--- src/rtl/mod_fetch_ctrl_pkg.sv ---
// Shared core defines for the fetch controller: FSM state encodings,
// reset vector default, instruction/address widths, PC alignment helper.
package mod_fetch_ctrl_pkg;

  localparam int XLEN = 32;
  localparam int ILEN = 32;

  localparam logic [XLEN-1:0] RESET_VECTOR_DEF = 32'h0000_0000;

  typedef enum logic [1:0] {
    S_BOOT  = 2'd0,
    S_RUN   = 2'd1,
    S_DRAIN = 2'd2
  } fetch_state_t;

  function automatic logic [XLEN-1:0] word_align(
    input logic [XLEN-1:0] a
  );
    return a & ~32'h3;
  endfunction

endpackage

--- src/rtl/mod_fetch_ctrl_if.sv ---
// Fetch bundle: redirect input, imem request/response, IF->ID buffer.
// master = fetch controller side, slave = memory/decode/branch side.
interface mod_fetch_ctrl_if;
  import mod_fetch_ctrl_pkg::*;

  logic            redirect_valid;
  logic [XLEN-1:0] redirect_pc;
  logic            imem_req;
  logic [XLEN-1:0] imem_addr;
  logic            imem_ack;
  logic [ILEN-1:0] imem_rdata;
  logic            if_valid;
  logic            if_ready;
  logic [ILEN-1:0] if_instr;
  logic [XLEN-1:0] if_pc;
  logic [XLEN-1:0] if_pc_plus_4;

  modport master (
    input  redirect_valid, redirect_pc,
    output imem_req, imem_addr,
    input  imem_ack, imem_rdata,
    output if_valid, if_instr,
    output if_pc, if_pc_plus_4,
    input  if_ready
  );

  modport slave (
    output redirect_valid, redirect_pc,
    input  imem_req, imem_addr,
    output imem_ack, imem_rdata,
    input  if_valid, if_instr,
    input  if_pc, if_pc_plus_4,
    output if_ready
  );

endinterface

--- src/rtl/mod_fetch_buf.sv ---
// One-entry instruction buffer. Ports: clk, rst_n, load/clear controls,
// instr_in/pc_in write data, valid/instr/pc/pc_plus_4 held contents.
module mod_fetch_buf
  import mod_fetch_ctrl_pkg::*;
(
  input  logic            clk,
  input  logic            rst_n,
  input  logic            load,
  input  logic            clear,
  input  logic [ILEN-1:0] instr_in,
  input  logic [XLEN-1:0] pc_in,
  output logic            valid,
  output logic [ILEN-1:0] instr,
  output logic [XLEN-1:0] pc,
  output logic [XLEN-1:0] pc_plus_4
);

  // clear only drops valid; data is kept so holds cost no muxing
  always_ff @(posedge clk or negedge rst_n) begin
    if (!rst_n) begin
      valid     <= 1'b0;
      instr     <= '0;
      pc        <= '0;
      pc_plus_4 <= '0;
    end else if (clear) begin
      valid <= 1'b0;
    end else if (load) begin
      valid     <= 1'b1;
      instr     <= instr_in;
      pc        <= pc_in;
      pc_plus_4 <= pc_in + 32'd4;
    end
  end

endmodule

--- src/rtl/mod_fetch_ctrl.sv ---
// Fetch controller: BOOT/RUN/DRAIN FSM, fetch PC, redirect handling.
// Ports: clk, rst_n, bus (mod_fetch_ctrl_if.master); with
// FETCH_CTRL_PERF_EN defined also perf_fetch_cnt, perf_redirect_cnt.
module mod_fetch_ctrl
  import mod_fetch_ctrl_pkg::*;
#(
  parameter logic [XLEN-1:0] RESET_VECTOR = RESET_VECTOR_DEF
) (
  input  logic clk,
  input  logic rst_n,
  mod_fetch_ctrl_if.master bus
`ifdef FETCH_CTRL_PERF_EN
  ,
  output logic [31:0] perf_fetch_cnt,
  output logic [31:0] perf_redirect_cnt
`endif
);

  fetch_state_t    state;
  logic [XLEN-1:0] fetch_pc;
  logic [XLEN-1:0] pend_pc;
  logic [XLEN-1:0] redir_pc;
  logic            req;
  logic            fire;
  logic            consume;
  logic            buf_load;
  logic            buf_clear;
  logic            buf_valid;
  logic [ILEN-1:0] buf_instr;
  logic [XLEN-1:0] buf_pc;
  logic [XLEN-1:0] buf_pc4;

  assign redir_pc = word_align(bus.redirect_pc);

  // A request in flight always finds the buffer empty (it was
  // empty or consumed when issued), so the empty term covers it.
  always_comb begin
    req = 1'b0;
    case (state)
      S_RUN:   req = !buf_valid || bus.if_ready;
      S_DRAIN: req = 1'b1;
      default: req = 1'b0;
    endcase
  end

  assign fire      = req && bus.imem_ack;
  assign consume   = buf_valid && bus.if_ready;
  assign buf_load  = (state == S_RUN) && fire
                   && !bus.redirect_valid;
  assign buf_clear = bus.redirect_valid
                   || (consume && !buf_load);

  assign bus.imem_req     = req;
  assign bus.imem_addr    = fetch_pc;
  assign bus.if_valid     = buf_valid;
  assign bus.if_instr     = buf_instr;
  assign bus.if_pc        = buf_pc;
  assign bus.if_pc_plus_4 = buf_pc4;

  // fetch_pc doubles as the held address while draining
  always_ff @(posedge clk or negedge rst_n) begin
    if (!rst_n) begin
      state    <= S_BOOT;
      fetch_pc <= RESET_VECTOR;
      pend_pc  <= '0;
    end else begin
      unique case (state)
        S_BOOT: begin
          state <= S_RUN;
          if (bus.redirect_valid) fetch_pc <= redir_pc;
        end
        S_RUN: begin
          if (bus.redirect_valid) begin
            if (req && !bus.imem_ack) begin
              state   <= S_DRAIN;
              pend_pc <= redir_pc;
            end else begin
              fetch_pc <= redir_pc;
            end
          end else if (fire) begin
            fetch_pc <= fetch_pc + 32'd4;
          end
        end
        S_DRAIN: begin
          if (bus.imem_ack) begin
            state    <= S_RUN;
            fetch_pc <= bus.redirect_valid
                      ? redir_pc : pend_pc;
          end else if (bus.redirect_valid) begin
            pend_pc <= redir_pc;
          end
        end
        default: state <= S_BOOT;
      endcase
    end
  end

  mod_fetch_buf u_buf (
    .clk       (clk),
    .rst_n     (rst_n),
    .load      (buf_load),
    .clear     (buf_clear),
    .instr_in  (bus.imem_rdata),
    .pc_in     (fetch_pc),
    .valid     (buf_valid),
    .instr     (buf_instr),
    .pc        (buf_pc),
    .pc_plus_4 (buf_pc4)
  );

`ifdef FETCH_CTRL_PERF_EN
  always_ff @(posedge clk or negedge rst_n) begin
    if (!rst_n) begin
      perf_fetch_cnt    <= '0;
      perf_redirect_cnt <= '0;
    end else begin
      if (consume)
        perf_fetch_cnt <= perf_fetch_cnt + 32'd1;
      if (bus.redirect_valid)
        perf_redirect_cnt <= perf_redirect_cnt + 32'd1;
    end
  end
`endif

endmodule

--- src/flat_wrapper.sv ---
// flat-port wrapper written by rule: the top's interface ports become plain ports
module mod_fetch_ctrl_flat import mod_fetch_ctrl_pkg::*;
#(
  parameter logic [XLEN-1:0] RESET_VECTOR = RESET_VECTOR_DEF
)
  (clk, rst_n, bus_redirect_valid, bus_redirect_pc, bus_imem_req, bus_imem_addr, bus_imem_ack, bus_imem_rdata, bus_if_valid, bus_if_instr, bus_if_pc, bus_if_pc_plus_4, bus_if_ready);
  mod_fetch_ctrl_if bus_i ();
  input  logic clk;
  input  logic rst_n;
  input wire logic [$bits(bus_i.redirect_valid)-1:0] bus_redirect_valid;
  input wire logic [$bits(bus_i.redirect_pc)-1:0] bus_redirect_pc;
  output wire logic [$bits(bus_i.imem_req)-1:0] bus_imem_req;
  output wire logic [$bits(bus_i.imem_addr)-1:0] bus_imem_addr;
  input wire logic [$bits(bus_i.imem_ack)-1:0] bus_imem_ack;
  input wire logic [$bits(bus_i.imem_rdata)-1:0] bus_imem_rdata;
  output wire logic [$bits(bus_i.if_valid)-1:0] bus_if_valid;
  output wire logic [$bits(bus_i.if_instr)-1:0] bus_if_instr;
  output wire logic [$bits(bus_i.if_pc)-1:0] bus_if_pc;
  output wire logic [$bits(bus_i.if_pc_plus_4)-1:0] bus_if_pc_plus_4;
  input wire logic [$bits(bus_i.if_ready)-1:0] bus_if_ready;
  assign bus_i.redirect_valid = bus_redirect_valid;
  assign bus_i.redirect_pc = bus_redirect_pc;
  assign bus_imem_req = bus_i.imem_req;
  assign bus_imem_addr = bus_i.imem_addr;
  assign bus_i.imem_ack = bus_imem_ack;
  assign bus_i.imem_rdata = bus_imem_rdata;
  assign bus_if_valid = bus_i.if_valid;
  assign bus_if_instr = bus_i.if_instr;
  assign bus_if_pc = bus_i.if_pc;
  assign bus_if_pc_plus_4 = bus_i.if_pc_plus_4;
  assign bus_i.if_ready = bus_if_ready;
  mod_fetch_ctrl #(.RESET_VECTOR(RESET_VECTOR)) u_core (.clk(clk), .rst_n(rst_n), .bus(bus_i));
endmodule
--- config.mk ---
export PLATFORM = asap7
export DESIGN_NAME = mod_fetch_ctrl_flat
export DESIGN_NICKNAME = d
export VERILOG_FILES = /design/src/rtl/mod_fetch_ctrl_pkg.sv /design/src/rtl/mod_fetch_ctrl_if.sv /design/src/rtl/mod_fetch_buf.sv /design/src/rtl/mod_fetch_ctrl.sv /design/src/flat_wrapper.sv
export SDC_FILE = /design/constraint.sdc
export NUM_CORES = 1
export LEC_CHECK = 0
export BUFFER_PORTS_ARGS = -buffer_cell BUFx4_ASAP7_75t_R
export CORE_MARGIN = 2
export CORE_UTILIZATION = 51
export CORNER = BC
export CTS_CLUSTER_SIZE = 30
export DETAILED_ROUTE_END_ITERATION = 6
export GPL_TIMING_DRIVEN = 0
export PLACE_DENSITY = 0.79
export REMOVE_ABC_BUFFERS = 1
export SKIP_CTS_REPAIR_TIMING = 1
export SYNTH_ARGS = -nofsm -noshare
export SYNTH_HDL_FRONTEND = slang
export SYNTH_SLANG_ARGS = --single-unit
--- constraint.sdc ---
# times in ps, capacitances in fF
create_clock -name clk -period 220 [get_ports clk]
set_input_delay 22 -clock clk [delete_from_list [all_inputs] [get_ports clk]]
set_output_delay 22 -clock clk [all_outputs]
set_load 1 [all_outputs]
==> results of run 1 <==
## synth_stat cells, types with 2 or more instances
library cell             count
DFFASRHQNx1_ASAP7_75t_R    161
INVx1_ASAP7_75t_R          154
OA21x2_ASAP7_75t_R          88
NAND2x1_ASAP7_75t_R         83
BUFx2_ASAP7_75t_R           66
AO21x1_ASAP7_75t_R          65
AND2x2_ASAP7_75t_R          56
OR3x1_ASAP7_75t_R           41
AND3x1_ASAP7_75t_R          18
OAI21x1_ASAP7_75t_R         14
OR4x1_ASAP7_75t_R           14
OA211x2_ASAP7_75t_R         13
OAI22x1_ASAP7_75t_R         12
XNOR2x2_ASAP7_75t_R         12
AO32x1_ASAP7_75t_R          11
AOI22x1_ASAP7_75t_R         10
OA222x2_ASAP7_75t_R         10
OR2x2_ASAP7_75t_R           10
NOR2x1_ASAP7_75t_R           9
OA22x2_ASAP7_75t_R           9
OR5x1_ASAP7_75t_R            8
AO221x1_ASAP7_75t_R          7
AOI21x1_ASAP7_75t_R          7
AO222x2_ASAP7_75t_R          6
AO22x1_ASAP7_75t_R           6
NOR3x1_ASAP7_75t_R           6
BUFx3_ASAP7_75t_R            4
OA33x2_ASAP7_75t_R           3
BUFx6f_ASAP7_75t_R           2
OA31x2_ASAP7_75t_R           2
XOR2x2_ASAP7_75t_R           2
## worst max path at each step
stage,from,endpoint,cells after the start
2_1_floorplan,u_core.state[0]$_DFFE_PN0P_,u_core.u_buf.pc_plus_4[24]$_DFFE_PN0P_,5
3_3_place_gp,u_core.state[0]$_DFFE_PN0P_,u_core.u_buf.pc_plus_4[15]$_DFFE_PN0P_,5
3_5_place_dp,u_core.state[0]$_DFFE_PN0P_,u_core.bus.imem_addr[8]$_DFFE_PN0P_,5
4_1_cts,u_core.state[0]$_DFFE_PN0P_,u_core.bus.imem_addr[12]$_DFFE_PN0P_,5
5_1_grt,u_core.bus.imem_addr[3]$_DFFE_PN0P_,u_core.u_buf.pc_plus_4[15]$_DFFE_PN0P_,5
6_report,u_core.bus.imem_addr[3]$_DFFE_PN0P_,u_core.u_buf.pc_plus_4[15]$_DFFE_PN0P_,5
## metal layers
layer | global-route usage | part of all wire
M7 | 0 | 0
M6 | 0 | 0.0013
M5 | 0.03478 | 0.039
M4 | 0.03632 | 0.16
M3 | 0.1832 | 0.48
M2 | 0.2306 | 0.31
## state kept, by name, indices dropped and copies added (netlist names)
name and flops:
u_core.u_buf.pc_plus_4 30, u_core.u_buf.pc 32, u_core.state 2, u_core.pend_pc 32, u_core.u_buf.valid 1, u_core.u_buf.instr 32, u_core.bus.imem_addr 32
## worst max-delay path, stage by stage, from the launching register on
cell,delay (ps)
DFFASRHQNx1_ASAP7_75t_R,58
OR5x2_ASAP7_75t_R,49
OR4x2_ASAP7_75t_R,47
OR3x2_ASAP7_75t_R,34
OA211x2_ASAP7_75t_R,29
AO21x2_ASAP7_75t_R,18
## metrics by stage
step	worst slack, ps	cell area (sq um)	TNS (ps)
2_1_floorplan	-326.0	130.4	-34562
3_3_place_gp	-453.6	153.8	-49950
3_5_place_dp	-218.6	155.4	-23367
4_1_cts	-221.7	160.7	-23925
5_1_grt	-26.76	184.2	-1010
6_report	-27.65	184.2	-908.3
## logic make-up after synthesis
logic type | after synthesis
AOI/OAI and AO/OA | 267
xor gates and xnor gates | 14
buffers and inverters | 228
other | 1
DFF | 161
and+or+nand+nor | 249
## where the power goes
group	leakage [nW]	switching, mW	internal (mW)
registers	19.1	0.344	1.75
clock network	4.36	0.480	0.495
logic	79.8	1.28	1.77
total	103	2.10	4.01
## area by class of cell
cell class | instances | area [sq um]
fill | 1173 | 63.60
tap | 116 | 3.383
clock inverter | 13 | 1.648
sequential | 161 | 61.03
timing repair buffer | 440 | 42.37
inverter | 154 | 6.926
tie | 161 | 7.042
timing repair inverter | 1 | 0.08748
multi-input combinational | 538 | 58.07
clock buffer | 19 | 3.616
==> impl_metrics.toml, run 1 <==
[outcome]
status = "finished, violations left"
failed_checks = "negative setup slack"

[synth]
synthesis.yosys.warnings = 1
share_of_flip_flops_with_an_asynchronous_set_or_reset_after_synthesis = 1.000
mean_syn_cell_area_sq_um = 0.1403
dominant_combinational_cell_family_by_area_after_synthesis = "compound AO/OA/AOI/OAI gates"
yosys.area_share.xor_xnor = 0.01739
ys_types = 42
synth_flop_cell = "DFFASRHQNx1_ASAP7_75t_R"
synthAdderAreaFrac = 0
netlist_instances = 920
synth_compound_gate_area_share = 0.2372
ys_top_cells_by_area = "DFFASRHQNx1_ASAP7_75t_R 47%, OA21x2_ASAP7_75t_R 7.0%, NAND2x1_ASAP7_75t_R 5.6%, INVx1_ASAP7_75t_R 5.2%, AO21x1_ASAP7_75t_R 4.4%"
yosysSeqAreaShare = 0.4727
synth_largest_type_area_fraction = 0.4727
synth_seq_cells = 161
netlist.top_cell.by_area = "DFFASRHQNx1_ASAP7_75t_R"
mappedNetlistArea_sq_um = 129.1
simple_gate_portion_of_the_synthesized_area = 0.1763

[min_path]
min-delay-start = "bus_redirect_pc[4]"
worst_hold_path.endpoint = "u_core.pend_pc[4]$_DFFE_PN0P_"
worst_hold_path.num_cells = 4
worst_hold_path_type = "in -> reg"

[routing]
detailroute.via_count = 11649
route.layer.m2.wl_mm = 1.250
via_per_inst = 7.267
post_drt_wl_per_cell_um = 2.494
drt_iter0_drc = 396
m4RoutedLength_um = 655
drt_total_wl_mm = 3.998
drtPass1Iterations = 5
detailroute.wirelength.m3_mm = 1.928
ant_nets_after_route = 0
drc = 0

[clock_network]
numCtsBuffers = 17
clock_tree_from_tritoncts = "done"
clk_root_buffer_cell = "BUFx4_ASAP7_75t_R"
sinks_on_clock_net = 161
worstSkewPairLatency_ps = 64
worst_setup_hold_path_clk_slew_ps = 14
cts.htree.levels = 4
cts.path.max_buffers = 2

[sta]
fin_skew_ps = 4.851
layout_worst_path_cycle_share = 1.126
finalSetupViolations = 96
report.final.hold_viol_count = 0
max_clock_freq_mhz = 4038
timing.slew.headroom = 0.5961
tightest_slew_ps = 129.3
fin_crit_ps = 247.7
timing.hold.ws_ps = 2.587
final_max_slew_viol_count = 0
fin_ws_ps = -27.65
grt_setup_unrepaired = "true"

[setup_path]
worst-r2r-setup-slack_ps = -28
worst_setup_path_end_kind = "flip-flop"
r2r_start = "u_core.bus.imem_addr[3]$_DFFE_PN0P_"
reg2regPathDepth = 5
cp.arrival_ps = 304
cp.required_ps = 276
critical_path_start_type = "flip-flop"
reg_to_reg_endpoint = "u_core.u_buf.pc_plus_4[15]$_DFFE_PN0P_"
critPathKind = "reg -> reg"
critical_path_peak_fanout = 8

[place]
routabilityCongestion = 0.5569
numPortBuffers = 196
post-place-cells = 1323
dp_hpwl_mm = 2.308

[die]
io_pins = 199
start_util = 0.5211
die_w_um = 19.91
die-area_sq_um = 396.4
fp.coreArea_sq_um = 247.8
die-height_um = 19.91
row_count = 58

[cells_and_area]
final_cell_mix = "197 x BUFx4_ASAP7_75t_R, 161 x DFFASRHQNx1_ASAP7_75t_R, 161 x TIEHIx1_ASAP7_75t_R"
mostFrequentLayoutCell = "BUFx4_ASAP7_75t_R"
post_route_core_utilization = 0.7433
layout.cells.non_filler = 1603
num-nets-final = 1543
areaGrowthSynthToFinish_pct = 42.64
layout-drive-gt1-share = 0.4835
antenna_cells_inserted = 0

[job]
max_cap_violations = 0

[global_route]
number_of_global_route_vias_before_repair = 8755
grt_start_max_net_pins = 162
grtUsageTotal = 0.09824
grt_residual_overflow = 0
grt_first_pass_wirelength_mm = 4.968

[power_and_ir_drop]
vdd_ir_drop_max_uv = 11010
p_leak_nw = 103.2
p_per_area_nw_per_um2 = 33190
report.power.total_mw = 6.113
No activity file was read; power rests on OpenSTA's default activity.
==> inputs of run 2 (changes only) <==
--- a/config.mk
+++ b/config.mk
@@ -5,6 +5,7 @@
 export SDC_FILE = /design/constraint.sdc
 export NUM_CORES = 1
 export LEC_CHECK = 0
+export ABC_AREA = 1
 export BUFFER_PORTS_ARGS = -buffer_cell BUFx4_ASAP7_75t_R
 export CORE_MARGIN = 2
 export CORE_UTILIZATION = 51
@@ -12,9 +13,10 @@
 export CTS_CLUSTER_SIZE = 30
 export DETAILED_ROUTE_END_ITERATION = 6
 export GPL_TIMING_DRIVEN = 0
-export PLACE_DENSITY = 0.79
+export PLACE_DENSITY = 0.78
 export REMOVE_ABC_BUFFERS = 1
 export SKIP_CTS_REPAIR_TIMING = 1
 export SYNTH_ARGS = -nofsm -noshare
 export SYNTH_HDL_FRONTEND = slang
 export SYNTH_SLANG_ARGS = --single-unit
+export TNS_END_PERCENT = 10
==> impl_metrics.toml, run 2 <==
[power_and_ir_drop]
report.power.total_mw = 6.516
p_leak_nw = 100.8
vdd_ir_drop_max_uv = 13050
p_per_area_nw_per_um2 = 34830

[synth]
synth_seq_cells = 161
synth.most_common_cell = "INVx1_ASAP7_75t_R"
share_of_flip_flops_with_an_asynchronous_set_or_reset_after_synthesis = 1.000
ys_types = 34
synthesis.yosys.warnings = 1
synth_commonest_cells = "165 x INVx1_ASAP7_75t_R, 161 x DFFASRHQNx1_ASAP7_75t_R, 119 x NOR2x1_ASAP7_75t_R"
netlist.top_cell.by_area = "DFFASRHQNx1_ASAP7_75t_R"
synth_flop_cell = "DFFASRHQNx1_ASAP7_75t_R"
yosysSeqAreaShare = 0.4585
netlist_instances = 1002
synth_largest_type_area_fraction = 0.4585
mean_syn_cell_area_sq_um = 0.1328
mappedNetlistArea_sq_um = 133.1
ys_top_cells_by_area = "DFFASRHQNx1_ASAP7_75t_R 46%, NOR2x1_ASAP7_75t_R 7.8%, AO21x1_ASAP7_75t_R 7.4%, NAND2x1_ASAP7_75t_R 6.2%, INVx1_ASAP7_75t_R 5.4%"

[setup_path]
crit_path_cell_trace = "BUFx4 -> INVx4 -> NOR2x1 -> INVx1 -> OA21x2 -> INVx5 -> AOI211x1 -> BUFx6f -> BUFx12f -> NOR2x1 -> AOI21x1"
critPathBufInv = 6
critical_path_peak_fanout = 36
critical_path_start_type = "primary input"
timing.critical_path.max_delay_family = "buffers and inverters"
critPathMostFrequentCell = "NOR2x1_ASAP7_75t_R"
slowest_delay_ps = 42
critPathKind = "in -> reg"
cp.required_ps = 265
cp.arrival_ps = 288
worst_setup_path_end_kind = "flip-flop"
worst_path_max_delay_cell = "INVx4_ASAP7_75t_R"

[sta]
grt_setup_unrepaired = "true"
max_clock_freq_mhz = 4104
fin_skew_ps = 5.368
report.final.hold_viol_count = 0
final_layout_setup_total_negative_slack_ps = -805.1
timing.slew.headroom = 0.5514
tightest_slew_ps = 143.5
layout_worst_path_cycle_share = 1.108
fin_crit_ps = 243.7
final_max_slew_viol_count = 0
finalSetupViolations = 106
fin_ws_ps = -23.69

[global_route]
grt_residual_overflow = 0
grt_first_pass_wirelength_mm = 4.900
grt_use_m4 = 0.02844
grt_busiest_layer = "M2"
number_of_global_route_vias_before_repair = 8814
grtUsagem2 = 0.2238
grt_start_max_net_pins = 162
gr-usage-m3 = 0.1755
grtUsageTotal = 0.09353

[clock_network]
numCtsBuffers = 17
cts.htree.levels = 4
worst_setup_hold_path_clk_slew_ps = 13
worstSkewPairLatency_ps = 64
cts.path.max_buffers = 2
clk_root_buffer_cell = "BUFx4_ASAP7_75t_R"
clock_tree_from_tritoncts = "done"
sinks_on_clock_net = 161

[die]
die-height_um = 20.16
die-area_sq_um = 406.2
die_w_um = 20.16
fp.coreArea_sq_um = 256.3
start_util = 0.5193
io_pins = 199
row_count = 59

[routing]
drtPass1Iterations = 4
drc = 0
detailroute.via_count = 11223
ant_nets_after_route = 0
drt_iter0_drc = 210
post_drt_wl_per_cell_um = 2.243
drt_total_wl_mm = 3.743
via_per_inst = 6.724

[cells_and_area]
final_cell_mix = "197 x BUFx4_ASAP7_75t_R, 161 x INVx1_ASAP7_75t_R, 161 x DFFASRHQNx1_ASAP7_75t_R, 161 x TIEHIx1_ASAP7_75t_R, 128 x BUFx2_ASAP7_75t_R"
layout-drive-gt1-share = 0.3675
seq_area_sq_um = 61.03
multi_input_area_sq_um = 62.72
areaGrowthSynthToFinish_pct = 40.54
num-nets-final = 1608
layout.cells.non_filler = 1669
antenna_cells_inserted = 0
mostFrequentLayoutCell = "BUFx4_ASAP7_75t_R"
n_fill_cell = 1265

[place]
numPortBuffers = 196
post-place-cells = 1428
routabilityCongestion = 0.5458
dp_hpwl_mm = 2.309

[outcome]
status = "finished, violations left"
failed_checks = "negative setup slack"

[min_path]
worst_hold_path_type = "in -> async"

[job]
max_cap_violations = 0
## run 2: cell count changes after synthesis, sizes merged, moves of 12 or more
cell and change:
NOR2 +111, AND3 +52, OA21 -47, AO21 +46
OR3 -43, AOI21 +39, OAI21 +31, AND2 -25
BUF -19, INV +14, NAND2 +12, OR4 -12
XNOR2 -12
## run 2: worst paths after layout
check | start | to | slack [ps] | cells after the start
min in group clk | bus_redirect_pc[20] | u_core.pend_pc[20]$_DFFE_PN0P_ | 2 | 4
worst min register to register | u_core.pend_pc[27]$_DFFE_PN0P_ | u_core.pend_pc[27]$_DFFE_PN0P_ | 38 | 1
worst max register to register | u_core.state[1]$_DFFE_PN0P_ | u_core.bus.imem_addr[21]$_DFFE_PN0P_ | -17 | 10
worst max-delay path | bus_redirect_valid | u_core.bus.imem_addr[21]$_DFFE_PN0P_ | -24 | 11
max in group asynchronous | rst_n | u_core.u_buf.pc_plus_4[16]$_DFFE_PN0P_ | 171 | 4
worst min-delay path | rst_n | u_core.u_buf.pc_plus_4[11]$_DFFE_PN0P_ | 0.8 | 4
## run 2: per-stage QoR
stage                       util  worst slack, ps  area [sq um]  hold WS [ps]
after CTS                 0.6494           -287.3         166.5        -24.60
after global placement    0.6213           -406.9         159.3         37.70
after floorplan                -           -294.1         135.8         5.097
after detailed placement  0.6279           -278.5         160.9         37.96
after global routing      0.7298           -23.03         187.1        -1.611
final                     0.7298           -23.69         187.1        0.8290
## run 2: area by class of cell
type                    count  area share
multi-input cells         624      0.3353
repair inverters            3    0.001247
clock inverters             9    0.006703
well taps                 118     0.01839
flip-flops and latches    161      0.3262
inverters                 168     0.04107
clock buffers              22     0.02276
tie cells                 161     0.03764
repair buffers            403      0.2107
## run 2: cells by family after synthesis
| logic type | count (synthesis) | synth area share |
|---|---|---|
| and+or+nand+nor | 342 | 0.2343 |
| AOI/OAI and AO/OA | 263 | 0.2042 |
| buffers and inverters | 223 | 0.08828 |
| DFF | 161 | 0.4585 |
| xor gates and xnor gates | 12 | 0.01446 |
| other | 1 | 0.0003286 |
## run 2: metal layers
layer  wire length [um]  part of all wire  vias to the layer above
M5                  132             0.035                        0
M4                  446              0.12                      118
M6                    0                 0                        0
M3                 1805              0.48                      892
M1                    -                 -                     4098
M2                 1358              0.36                     6115
M7                    0                 0                        -
## run 2: tightest hold or removal path, cell delays in order
cell and delay, ps:
BUFx2_ASAP7_75t_R 10, BUFx2_ASAP7_75t_R 11, BUFx4_ASAP7_75t_R 21, BUFx16f_ASAP7_75t_R 21
## run 2: where the power goes
| group | internal (mW) | total [mW] | switching (mW) |
|---|---|---|---|
| Sequential | 1.82 | 2.16 | 0.343 |
| Combinational | 1.71 | 3.34 | 1.62 |
| Clock | 0.563 | 1.02 | 0.454 |
==> inputs of run 3 (changes only) <==
--- a/config.mk
+++ b/config.mk
@@ -14,7 +14,6 @@
 export DETAILED_ROUTE_END_ITERATION = 6
 export GPL_TIMING_DRIVEN = 0
 export PLACE_DENSITY = 0.78
-export REMOVE_ABC_BUFFERS = 1
 export SKIP_CTS_REPAIR_TIMING = 1
 export SYNTH_ARGS = -nofsm -noshare
 export SYNTH_HDL_FRONTEND = slang
==> impl_metrics.toml, run 3 (same netlist as run 2, synthesis figures left out) <==
[power_and_ir_drop]
p_sw_frac = 0.3801
vdd_ir_drop_max_uv = 13520
pwr-share-seq = 0.333
power_report.internal_total_mw = 4.000
power_frac_clock = 0.160
p_per_area_nw_per_um2 = 34970
netSwitchingPower_mw = 2.453
power.share.combinational = 0.507
p_leak_nw = 95.35

[die]
start_util = 0.5193
die-area_sq_um = 406.2
row_count = 59
die_w_um = 20.16
die-height_um = 20.16
io_pins = 199
fp.coreArea_sq_um = 256.3

[routing]
drt_total_wl_mm = 3.674
drt_iter0_drc = 176
via_per_inst = 6.611
drc = 0
ant_nets_after_route = 0
drtPass1Iterations = 3
post_drt_wl_per_cell_um = 2.201
detailroute.via_count = 11033

[place]
routabilityCongestion = 0.5899
numPortBuffers = 195
post-place-cells = 1475
postPlaceCellArea_sq_um = 163.6
dp_hpwl_mm = 2.705

[global_route]
grt_start_max_net_pins = 162
grtUsageTotal = 0.1003
grt_first_pass_wirelength_mm = 5.211
grt_residual_overflow = 0
number_of_global_route_vias_before_repair = 9101

[cells_and_area]
mostFrequentLayoutCell = "BUFx4_ASAP7_75t_R"
finish.instance_area_sq_um = 184.6
areaGrowthSynthToFinish_pct = 38.64
num-nets-final = 1607
final_cell_mix = "196 x BUFx4_ASAP7_75t_R, 168 x BUFx2_ASAP7_75t_R, 164 x INVx1_ASAP7_75t_R"
layout-drive-gt1-share = 0.3630
n_fill_cell = 1302
antenna_cells_inserted = 0
seq_area_sq_um = 61.03
multi_input_area_sq_um = 61.34
layout.cells.non_filler = 1669

[clock_network]
cts.htree.levels = 4
numCtsBuffers = 17
worstSkewPairLatency_ps = 64
worst_setup_hold_path_clk_slew_ps = 16
cts.path.max_buffers = 2
clock_tree_from_tritoncts = "done"
sinks_on_clock_net = 161
clk_root_buffer_cell = "BUFx4_ASAP7_75t_R"

[sta]
grt_setup_unrepaired = "true"
tightest_slew_ps = 142.6
report.final.hold_viol_count = 0
timing.hold.ws_ps = 2.537
fin_skew_ps = 5.101
finalSetupViolations = 115
final_max_slew_viol_count = 0
fin_ws_ps = -24.94
fin_crit_ps = 244.9
timing.slew.headroom = 0.5543
max_clock_freq_mhz = 4083
layout_worst_path_cycle_share = 1.113

[setup_path]
critical_path_start_type = "flip-flop"
critical_path_peak_fanout = 8
cp.arrival_ps = 292
cp.required_ps = 267
worst_setup_path_end_kind = "flip-flop"
critPathKind = "reg -> reg"

[outcome]
status = "finished, violations left"
failed_checks = "negative setup slack"

[job]
max_cap_violations = 0

[min_path]
worst_hold_path_type = "in -> reg"
## run 3: cell types whose count changed in the layout (fill, tap and decap cells not counted), sizes merged
cell,before,now
BUF,425,431
NOR2,125,120
CKINVDC,2,5
INV,178,176
AND2,32,31
OAI21,46,45
## run 3: area by class of cell
type                       count  area share
multi-input combinational    617      0.3324
timing repair buffer         357      0.1777
clock inverter                13     0.01288
sequential                   161      0.3307
tie                          161     0.03816
inverter                     168     0.04069
clock buffer                  19     0.02046
buffer                        55     0.02844
tap                          118     0.01864
## run 3: worst paths after layout
check                                                    start                                      to  slack, ps  cells after the start
worst max-delay path               u_core.state[1]$_DFFE_PN0P_     u_core.bus.imem_addr[8]$_DFFE_PN0P_        -25                     11
worst min-delay path                       bus_redirect_pc[21]          u_core.pend_pc[21]$_DFFE_PN0P_          3                      5
worst max register to register     u_core.state[1]$_DFFE_PN0P_     u_core.bus.imem_addr[8]$_DFFE_PN0P_        -25                     11
worst min register to register  u_core.pend_pc[27]$_DFFE_PN0P_          u_core.pend_pc[27]$_DFFE_PN0P_         38                      1
max in group asynchronous                                rst_n         u_core.u_buf.pc[13]$_DFFE_PN0P_        144                      5
min in group asynchronous                                rst_n  u_core.u_buf.pc_plus_4[18]$_DFFE_PN0P_          9                      5
## run 3: power by group through the flow
stage | Combinational, mW | Sequential (mW) | Clock, mW
6_report | 3.27 | 2.15 | 1.03
3_5_place_dp | 3.07 | 2.18 | 0
3_3_place_gp | 3.04 | 2.17 | 0
2_1_floorplan | 1.97 | 2.14 | 0
4_1_cts | 3.08 | 2.16 | 1.03
5_1_grt | 3.42 | 2.18 | 1.07
## run 3: per-stage QoR
step	setup WS (ps)	TNS, ps	power (mW)	utilization
2_1_floorplan	-19.10	-559.9	4.104	-
5_1_grt	-29.92	-1469	6.661	0.7199
6_report	-24.94	-849.1	6.454	0.7199
3_5_place_dp	-45.14	-3801	5.246	0.6383
4_1_cts	-49.76	-4500	6.268	0.6623
3_3_place_gp	-44.37	-3754	5.215	0.6383
## run 3: layer usage
layer | part of all wire | global-route usage | up-vias | routed length (um)
M1 | - | - | 4089 | -
M4 | 0.11 | 0.02958 | 132 | 411
M6 | 0 | 0 | 2 | 0
M2 | 0.36 | 0.2340 | 5993 | 1308
M3 | 0.50 | 0.2022 | 815 | 1830
M7 | 0.0014 | 0 | - | 5
M5 | 0.032 | 0.02443 | 2 | 118
## run 3: worst max-delay path, stage by stage, from the launching register on
cell	delay [ps]
DFFASRHQNx1_ASAP7_75t_R	56
INVx3_ASAP7_75t_R	16
NOR2x2_ASAP7_75t_R	15
NAND2x2_ASAP7_75t_R	14
OA21x2_ASAP7_75t_R	19
BUFx6f_ASAP7_75t_R	16
INVx8_ASAP7_75t_R	7
AOI211x1_ASAP7_75t_R	13
BUFx6f_ASAP7_75t_R	21
BUFx4f_ASAP7_75t_R	20
NOR2x1_ASAP7_75t_R	11
AOI21x1_ASAP7_75t_R	11
